File: config.mk
export PLATFORM = asap7
export DESIGN_NAME = gray_sweep_ctrl
export DESIGN_NICKNAME = d
export VERILOG_FILES = /design/src/rtl/gray_pkg.sv /design/src/rtl/gray_enc.sv /design/src/rtl/gray_sweep_ctrl.sv
export SDC_FILE = /design/constraint.sdc
export NUM_CORES = 1
export LEC_CHECK = 0
export BUFFER_PORTS_ARGS = -buffer_cell BUFx3_ASAP7_75t_R
export CORE_AREA = 1 1 6.7 6.9
export CORNER = WC
export CTS_CLUSTER_SIZE = 25
export DETAILED_ROUTE_END_ITERATION = 7
export DIE_AREA = 0 0 7.7 7.9
export GPL_TIMING_DRIVEN = 0
export PLACE_DENSITY = 0.74
export SYNTH_ARGS = -nofsm -noshare
export SYNTH_HDL_FRONTEND = slang
export SYNTH_SLANG_ARGS = --single-unit
File: constraint.sdc
# times in ps, capacitances in fF
create_clock -name clk -period 350 [get_ports clk]
set_clock_uncertainty 5 [all_clocks]
set_input_delay 0 -clock clk [delete_from_list [all_inputs] [get_ports clk]]
set_output_delay 0 -clock clk [all_outputs]
set_load 2 [all_outputs]
File: src/rtl/gray_pkg.sv
// ---------------------------------------------------------------------------
// gray_pkg
// Shared definitions for the Gray sweep sequencer and its encoder.
//   sweepState_e : sequencer states (IDLE, RUN, DONE)
//   DIR_UP/DOWN  : encoding of the latched sweep direction
//   bin2gray     : binary-to-Gray conversion for any width up to GRAY_MAX_W.
//                  Callers zero-extend their operand to GRAY_MAX_W and cast
//                  the result back down to their own width.
// ---------------------------------------------------------------------------
package gray_pkg;

  typedef enum logic [1:0] {
    IDLE = 2'd0,
    RUN  = 2'd1,
    DONE = 2'd2
  } sweepState_e;

  localparam logic DIR_UP   = 1'b0;
  localparam logic DIR_DOWN = 1'b1;

  localparam int GRAY_MAX_W = 32;

  // Zero-extended inputs give zero upper Gray bits, so the low bits of the
  // result are exactly the Gray code of the narrower operand.
  function automatic logic [GRAY_MAX_W-1:0] bin2gray(input logic [GRAY_MAX_W-1:0] b);
    return b ^ (b >> 1);
  endfunction

endpackage

File: src/rtl/gray_enc.sv
// ---------------------------------------------------------------------------
// gray_enc
// Purely combinational WIDTH-bit binary-to-Gray encoder.
//   bin_i  [WIDTH-1:0] : binary value (normally a register output)
//   gray_o [WIDTH-1:0] : bin_i ^ (bin_i >> 1)
// Each output bit depends only on two register bits through a single XOR,
// so the code follows its source with no added state.
// ---------------------------------------------------------------------------
module gray_enc
  import gray_pkg::*;
#(
  parameter int WIDTH = 4
) (
  input  logic [WIDTH-1:0] bin_i,
  output logic [WIDTH-1:0] gray_o
);

  // Widen to the package function's operand size, convert, and narrow back.
  assign gray_o = WIDTH'(bin2gray(GRAY_MAX_W'(bin_i)));

endmodule

File: src/rtl/gray_sweep_ctrl.sv
// ---------------------------------------------------------------------------
// gray_sweep_ctrl
// Steps a binary index from a latched first code to a latched last code,
// one code per accepted valid/ready transfer, presenting each code in both
// binary and Gray form.
//   clk, rst       : clock and synchronous active-high reset
//   start          : begin a sweep (honoured only in IDLE)
//   dir            : 0 = increment, 1 = decrement (latched at start)
//   first, last    : sweep bounds (latched at start)
//   abort          : drop the running sweep without a done pulse
//   out_ready      : downstream accepts the presented code
//   out_valid      : out_bin/out_gray hold a valid code
//   out_bin        : current binary index
//   out_gray       : Gray code of out_bin
//   busy           : sweep in progress
//   done           : one-cycle pulse after the last code was accepted
//   count          : codes accepted in the current or most recent sweep
// ---------------------------------------------------------------------------
module gray_sweep_ctrl
  import gray_pkg::*;
#(
  parameter int WIDTH = 4
) (
  input  logic             clk,
  input  logic             rst,
  input  logic             start,
  input  logic             dir,
  input  logic [WIDTH-1:0] first,
  input  logic [WIDTH-1:0] last,
  input  logic             abort,
  input  logic             out_ready,
  output logic             out_valid,
  output logic [WIDTH-1:0] out_bin,
  output logic [WIDTH-1:0] out_gray,
  output logic             busy,
  output logic             done,
  output logic [WIDTH:0]   count
);

  localparam logic [WIDTH-1:0] BIN_ONE = {{(WIDTH-1){1'b0}}, 1'b1};
  localparam logic [WIDTH:0]   CNT_ONE = {{WIDTH{1'b0}}, 1'b1};

  sweepState_e      state_q, state_d;
  logic [WIDTH-1:0] outBin_q, outBin_d;
  logic [WIDTH-1:0] last_q, last_d;
  logic             dir_q, dir_d;
  logic [WIDTH:0]   count_q, count_d;
  logic             xfer;

  // A transfer can only happen in RUN, where out_valid is high by
  // construction, so the handshake reduces to state plus out_ready.
  assign xfer = (state_q == RUN) && out_ready;

  // State register. Everything, including the latched bounds, goes back to
  // zero on reset; reset outranks every other input.
  always_ff @(posedge clk) begin
    if (rst) begin
      state_q  <= IDLE;
      outBin_q <= '0;
      last_q   <= '0;
      dir_q    <= DIR_UP;
      count_q  <= '0;
    end else begin
      state_q  <= state_d;
      outBin_q <= outBin_d;
      last_q   <= last_d;
      dir_q    <= dir_d;
      count_q  <= count_d;
    end
  end

  // Next-state and datapath logic. The first bound is not kept separately:
  // it is loaded straight into the index register at start. In RUN, abort
  // is checked before the handshake so an aborted transfer is never
  // counted. Reaching the last code leaves out_bin holding it, which is what
  // DONE and the following IDLE present.
  always_comb begin
    state_d  = state_q;
    outBin_d = outBin_q;
    last_d   = last_q;
    dir_d    = dir_q;
    count_d  = count_q;
    unique case (state_q)
      IDLE: begin
        if (start) begin
          outBin_d = first;
          last_d   = last;
          dir_d    = dir;
          count_d  = '0;
          state_d  = RUN;
        end
      end
      RUN: begin
        if (abort) begin
          state_d = IDLE;
        end else if (xfer) begin
          count_d = count_q + CNT_ONE;
          if (outBin_q == last_q) begin
            state_d = DONE;
          end else if (dir_q == DIR_UP) begin
            outBin_d = outBin_q + BIN_ONE;
          end else begin
            outBin_d = outBin_q - BIN_ONE;
          end
        end
      end
      DONE: begin
        state_d = IDLE;
      end
      default: begin
        state_d = IDLE;
      end
    endcase
  end

  // Output decode. Every status output comes from the state register alone,
  // so out_valid has no combinational path from out_ready.
  always_comb begin
    out_valid = 1'b0;
    busy      = 1'b0;
    done      = 1'b0;
    unique case (state_q)
      RUN:     begin out_valid = 1'b1; busy = 1'b1; end
      DONE:    done = 1'b1;
      default: ;
    endcase
    out_bin = outBin_q;
    count   = count_q;
  end

  // Gray view of the index register.
  gray_enc #(
    .WIDTH (WIDTH)
  ) uGrayEnc (
    .bin_i  (outBin_q),
    .gray_o (out_gray)
  );

endmodule
## After elaboration in Yosys (flattened, before gate mapping)

Index checks and enable logic that the tools add are counted.

- Output and inout port bits: 16
- Word-level logic and storage cells: 42
- Flip-flop bits (word level): 16

- Muxes and demuxes: 17
- Reductions and logical operators: 7
- $add $sub $neg: 3
- Bitwise operators: 1
- Equal/unequal tests: 9

Operator list:

| kind | number |
|---|---|
| 2-to-1 mux 4 bit | 5 |
| 2-to-1 mux 5 bit | 3 |
| case mux 5 bit (2 select lines) | 1 |
| 2-to-1 mux 2 bit | 4 |
| inequality test 2 bit (second input constant) | 4 |
| case mux 4 bit (2 select lines) | 1 |
| adder 5 x 1 -> 5 bit (second input constant) | 1 |
| AND reduction 5 bit | 1 |
| adder 4 x 1 -> 4 bit (second input constant) | 1 |
| equality test 4 bit | 1 |
| case mux 2 bit (2 select lines) | 1 |
| AND reduction 4 bit | 1 |
| subtractor 4 x 1 -> 4 bit (second input constant) | 1 |
| bitwise XOR 4 x 3 -> 4 bit | 1 |
| inequality test 3 x 2 -> 1 bit (second input constant) | 1 |
| inequality test 3 bit (second input constant) | 1 |
| AND reduction 3 bit | 1 |
| equality test 2 x 1 -> 1 bit (second input constant) | 1 |
| equality test 2 bit (second input constant) | 1 |
| logical NOT 2 bit | 1 |
| 2-to-1 mux 1 bit | 2 |
| AND reduction 2 bit | 1 |
| nonzero test 2 bit | 1 |
| logical AND 1 bit | 1 |

## Depth between registers and ports, before layout

Gate-level depths: netlist (run 1).

- Word-level depth: 6
- Mapped depth: 7
- Mapped depth without buffers: 6

## Hierarchy

From an unflattened synthesis (run 1), not the netlist that was laid out.

- Cells, all modules: 114
- Area, all modules: 14.157 µm²

By module, submodules not included:

| module | cells an instance | area an instance (µm²) | instances | sequential area each (µm²) |
|---|---|---|---|---|
| gray_sweep_ctrl | 110 | 13.559 | 1 | 4.666 |
| gray_enc | 4 | 0.598 | 1 | 0.000 |

## Worst setup path after synthesis (run 1)

Ideal clock, no wire load.

- Kind: reg-to-reg
- Start point: reg outBin_q[0], in the netlist out_bin[0]
- End point: reg outBin_q[3], in the netlist out_bin[3]
- Buffers on the path: 0
- Arrival time: 328.5 ps
- Stages on the path, launching flop included: 6
- Clock period less this slack: 363.4 ps
- Path slack: -13.4 ps
- Required time: 315.0 ps
- Cell sequence: DFFHQNx1 > INVx1 > OR4x1 > AND4x1 > OR4x1 > OAI21x1

- Word-level cells in the longest chain between the ends: 6

RTL lines:

| element | line | RTL |
|---|---|---|
| from (decl) | gray_sweep_ctrl.sv:44 | `logic [WIDTH-1:0] outBin_q, outBin_d;` |
| from (signal assigned) | gray_sweep_ctrl.sv:65 | `outBin_q <= outBin_d;` |
| adder 4 x 1 -> 4 bit or subtractor 4 x 1 -> 4 bit (tied branches) | gray_sweep_ctrl.sv:101, gray_sweep_ctrl.sv:103 |  |
| 2-to-1 mux 4 bit | gray_sweep_ctrl.sv:100 | `end else if (dir_q == DIR_UP) begin` |
| 2-to-1 mux 4 bit | gray_sweep_ctrl.sv:98 | `if (outBin_q == last_q) begin` |
| 2-to-1 mux 4 bit | gray_sweep_ctrl.sv:96 | `end else if (xfer) begin` |
| 2-to-1 mux 4 bit | gray_sweep_ctrl.sv:94 | `if (abort) begin` |
| case mux 4 bit (2 select lines) | gray_sweep_ctrl.sv:83 | `unique case (state_q)` |

Parallel ways exist; a longest one is shown, timed or not. The select of a mux whose other input is x is not followed.
A chain may end at the register's enable or synchronous reset.

## Worst setup path after layout (run 1)

- Start point: reg outBin_q[0], in the netlist out_bin[0]
- End point: reg outBin_q[2], in the netlist out_bin[2]

Same word-level chain as after synthesis.

==> results of run 1 <==
-- metal layers --
| metal | share of wire [%] | global-route usage (%) | up-vias |
|---|---|---|---|
| M7 | 0 | 0 | - |
| M6 | 0 | 0 | 0 |
| M5 | 5.5 | 2.53 | 0 |
| M4 | 8.9 | 1.98 | 18 |
| M3 | 47 | 12.7 | 85 |
| M2 | 38 | 13.0 | 620 |
| M1 | - | - | 498 |
-- power by group --
group | total (mW) | switching [mW] | internal (mW)
clock network | 0.0241 | 0.0132 | 0.0109
registers | 0.0490 | 0.00288 | 0.0461
logic | 0.0499 | 0.0206 | 0.0290
-- Yosys cell counts, types with 2 or more instances --
library cell / number / share of area, %
AO21x1: 4 / 2.4
XNOR2x1: 2 / 2.4
AOI21x1: 4 / 3.2
NAND2x1: 9 / 5.5
AND3x1: 3 / 1.8
INVx2: 5 / 2.0
XOR2x2: 4 / 4.4
OAI21x1: 3 / 2.4
OA211x2: 8 / 6.5
XNOR2x2: 3 / 3.3
AND2x2: 2 / 1.2
INVx1: 13 / 3.9
OR3x1: 7 / 4.2
OR4x1: 5 / 3.5
AND4x1: 2 / 1.4
BUFx2: 10 / 5.1
AND4x2: 2 / 1.6
DFFHQNx1: 16 / 32
BUFx4f: 2 / 1.6
-- flip-flops by register name, summed over array words and instances, names as in the netlist --
name / flops
count: 5
dir_q: 1
last_q: 4
out_bin: 4
state_q: 2
-- tightest hold or removal path, stage by stage --
cell and delay, ps:
BUFx3 19, OR3x1 21, AO21x1 19, BUFx2 25
AOI21x1 12
-- per-stage QoR --
step	std cells	hold slack (ps)	total power, mW
floorplan	116	-13.7	0.0809
global placement	187	22.6	0.0919
detailed placement	187	22.1	0.0925
CTS	217	0.164	0.123
global route	219	1.31	0.127
finish	219	1.53	0.123
-- cell type report --
class | count | area share [%]
multi-input combinational | 68 | 36.9
timing repair buffer | 62 | 24.6
sequential | 16 | 22.0
tap | 42 | 5.77
buffer | 9 | 5.01
inverter | 18 | 4.12
clock buffer | 4 | 1.58
-- path summary, 6_finish.rpt --
| check | start | end | slack (ps) | cells after the start |
|---|---|---|---|---|
| max | out_bin[0] | out_bin[2] | -20 | 5 |
| min | abort | state_q[0] | 2 | 5 |
| max reg2reg | out_bin[0] | out_bin[2] | -20 | 5 |
| min reg2reg | count[4] | count[4] | 93 | 3 |
-- cell families (layout without fill, tap and decap cells) --
kind of cell,Yosys count,count (layout),synth area share (%)
and+or+nand+nor,37,37,25.3
buffers and inverters,32,93,14.2
AOI/OAI and AO/OA,21,21,16.6
xor gates and xnor gates,9,9,10.2
DFF,16,16,32.3
adders and majority gates,1,1,1.41
-- what timing repair did --
item,CTS,global route
hold buffers,14,5
setup buffers,13,1
setup endpoints to repair,9,14
endpoints found under the hold margin,10,5
pin swaps,9,12
gates resized for setup,10,6
==> metrics, run 1 <==
all-layer global routing usage=6.21%; diodes inserted=0; CP Max Fanout=8; Min-Delay Path Class=input pin to register; Setup CP Type=register to register; Final Cell Area=21.2 um2; gr ovfl total=0; most frequent CP cell=AND4x2; Power per Cell Area=5790 mW/mm2; area grow syn2layout=47.2%; final wirelength=293 um; Clock Sinks=16; Mapped Avg Cell Area=0.124 um2; Worst-Skew Late Latency=64 ps; synthesized area=14.4 um2; required time of the critical path=389 ps; FF+latch count, synth=16; Nets=193; Die Span Y=7.90 um; asr flop ratio synth=0%; CTS Buf Count=3; setup_tns=-74.0 ps; PortBufs=29; M3 wire len=137 um; first-pass GRT wire length=486 um; router iterations before antenna repair=2; Synth Flop Type=DFFHQNx1; initial core utilization=44.9%; routability cong.=0.468; area of the multi-input gates=7.84 um2; Max VDD drop=0.00534 V; Final WS setup=-20.5 ps; Layout fillers=168; Antenna Nets Post-Route=0; pre-CTS setup slack=-31.2 ps; placed inst area=18.3 um2; Critical Path AT=409 ps; number of core rows=21; status=complete, but fails checks; total number of vias=1221; CTS tree=done; Peak Freq=2700 MHz; M4 routed WL=26 um; commonest non-fill, non-tap cell in the layout=BUFx2; WL/cell=1.34 um; critical path cell sequence=XNOR2x2 > AND4x2 > OA211x2 > AOI21x1 > AND4x2; Gate Count Post-Synth=116; core outline area=32.1 um2; Ports=30; via/cell ratio=5.58; Leak=282 nW; CP startpoint kind=register; root buffer cell=BUFx2; H-tree levels=1; die area=60.8 um2; Final Util=66.1%; critical path's largest stage delay=113 ps; sequential element share of the synthesized area=32.3%; Max stage delay cell, worst path=DFFHQNx1; largest net degree at the start of global routing=11; Cell variety after synth=31; DP Wirelength=215 um; min Tclk post-route=370 ps; RSZ-0062 raised after global routing=yes; final hold violation count=0; Bufs and invs on worst path=0; FF/Latch Area=4.67 um2; max-slew violations=0; Final period util=106%; critical path endpoint category=register; Residual DRC=0; clock buffer depth=2; vias in the first global route=1209; wl on M2=112 um; layout cell share with drive strength beyond 1=59.3%; failing checks=negative setup slack; Clock transition at path regs=44 ps; synth warn=1; number of max-cap violations=0; setup violators final=6; Initial DRC Count=32; slew of the pin with the lowest slew margin=89.9 ps; Die X=7.70 um; most frequent cells in the layout=BUFx2, BUFx3, DFFHQNx1, INVx1, OA211x2; Slew Limit Headroom=71.9%; syn_nets=131; Largest delay share family, worst path=flip-flops
No activity file was read; power rests on OpenSTA's default activity.
==> inputs of run 2 (changes only) <==
Settings changed: SKIP_LAST_GASP set to 1.
==> run 2 against run 1 <==
The flow still finishes with violations (negative setup slack). Final area down 0.14%. Critical endpoint unchanged. Worst hold slack worse by 0.72 ps. Sequential power about the same. Combinational power about the same. Clock power up 2%.
==> metrics, run 2 (same netlist as run 1, synthesis figures left out) <==
number of max-cap violations=0 (unchanged); CP startpoint kind=register; DP Wirelength=215 um (unchanged); status=complete, but fails checks; FF/Latch Area=4.67 um2 (unchanged); Initial DRC Count=31 (-3.1%); Layout fillers=168 (unchanged); clock buffer depth=2 (unchanged); max FFs per register=5 (unchanged); Antenna Nets Post-Route=0 (unchanged); largest net degree at the start of global routing=11 (unchanged); setup_tns=-80.6 ps (-6.60 ps); Slew Limit Headroom=71.7% (-0.22 points); router iterations before antenna repair=2 (unchanged); max-slew violations=0 (unchanged); CTS Buf Count=3 (unchanged); final wirelength=294 um (+0.34%); Clock Sinks=16 (unchanged); Worst-Skew Late Latency=65 ps (about the same); Reg-to-Reg End=out_bin[2]; routability cong.=0.468 (unchanged); Max VDD drop=0.00479 V (-10%); final hold violation count=0 (unchanged); die area=60.8 um2 (unchanged); initial core utilization=44.9% (unchanged); Critical Path AT=410 ps (about the same); commonest non-fill, non-tap cell in the layout=BUFx2; CP Max Fanout=8 (unchanged); number of core rows=21 (unchanged); via/cell ratio=5.54 (-0.57%); root buffer cell=BUFx2; Die X=7.70 um (unchanged); Final Cell Area=21.2 um2 (-0.14%); setup violators final=7 (+1); total power=0.123 mW (+0.30%); gr ovfl total=0 (unchanged); failing checks=negative setup slack; RSZ-0062 raised after global routing=yes; placed inst area=18.3 um2 (unchanged); Leak=280 nW (-0.43%); vias in the first global route=1215 (+0.50%); Residual DRC=0 (unchanged); all-layer global routing usage=6.23% (+0.025 points); Power per Cell Area=5820 mW/mm2 (+0.44%); FF-to-FF Start=out_bin[0]; Nets=193 (unchanged); CTS tree=done; min Tclk post-route=369 ps (-1.05 ps); Ports=30 (unchanged); Worst R2R Path Depth=5 (unchanged); H-tree levels=1 (unchanged); area of the multi-input gates=7.84 um2 (unchanged); total number of vias=1214 (-0.57%); Final Util=66.0% (-0.091 points); core outline area=32.1 um2 (unchanged); end of the critical path=out_bin[2]; layout cell share with drive strength beyond 1=59.3% (unchanged); Setup CP Type=register to register; first-pass GRT wire length=488 um (+0.41%); slew of the pin with the lowest slew margin=90.6 ps (+0.709 ps); critical path endpoint category=register; Die Span Y=7.90 um (unchanged); Peak Freq=2710 MHz (+0.28%); crit path launch=out_bin[0]; Final WS setup=-19.4 ps (+1.05 ps); PortBufs=29 (unchanged); WL/cell=1.34 um (+0.34%); Min-Delay Path Class=input pin to register; required time of the critical path=390 ps (+2 ps); Final period util=106% (-0.30 points); FF-to-FF setup slack=-19 ps (about the same); area grow syn2layout=47.0%; most frequent cells in the layout=BUFx2, BUFx3, DFFHQNx1, INVx1, OA211x2; pre-CTS setup slack=-31.2 ps (unchanged); diodes inserted=0 (unchanged); Clock transition at path regs=44 ps (about the same)
run 2: changes by cell type in the layout (fill, tap and decap cells not counted):
cell | before | now
BUFx2 | 35 | 37
BUFx3 | 33 | 31
run 2: stage by stage:
| stage | cells | hold WS, ps |
|---|---|---|
| floorplan | 116 | -13.7 |
| global route | 219 | 0.226 |
| global placement | 187 | 22.6 |
| detailed placement | 187 | 22.1 |
| finish | 219 | 0.803 |
| CTS | 217 | 0.165 |
run 2: worst min-delay path by stage:
stage / startpoint / endpoint / slack [ps] / depth (start not counted)
floorplan: rst / count[4] / -14 / 1
global placement: rst / state_q[0] / 23 / 2
detailed placement: rst / out_bin[0] / 22 / 2
CTS: first[1] / out_bin[1] / 0.2 / 3
global route: abort / state_q[0] / 0.2 / 5
finish: abort / state_q[0] / 0.8 / 5
run 2: layout make-up:
type	count	area share (%)
Inverter	18	4.12
Multi-Input combinational cell	68	37.0
Clock buffer	4	1.58
Sequential cell	16	22.0
Tap cell	42	5.77
Timing Repair Buffer	61	24.3
Buffer	10	5.22
run 2: where the power goes:
part	switching (mW)	total, mW	internal (mW)
registers	0.00289	0.0490	0.0461
clock network	0.0135	0.0245	0.0109
logic	0.0207	0.0499	0.0290
total	0.0371	0.123	0.0860
run 2: critical path, stage by stage (launching register included):
cell	delay, ps
DFFHQNx1	112
XNOR2x2	66
AND4x2	41
OA211x2	54
AOI21x1	19
AND4x2	51
run 2: what timing repair did:
| item | CTS | global route |
|---|---|---|
| hold endpoints to repair | 10 | 4 |
| pin swaps | 5 | 11 |
| setup buffers | 13 | 1 |
| setup endpoints to repair | 9 | 14 |
| gates resized for setup | 3 | 7 |
| hold buffers | 14 | 4 |
run 2: layer usage:
layer / wire [um] / vias to the layer above / track usage [%]
M3: 139 / 88 / 12.9
M1: - / 498 / -
M4: 29 / 19 / 1.98
M7: 0 / - / 0
M5: 13 / 0 / 2.38
M2: 111 / 609 / 13.1
M6: 0 / 0 / 0
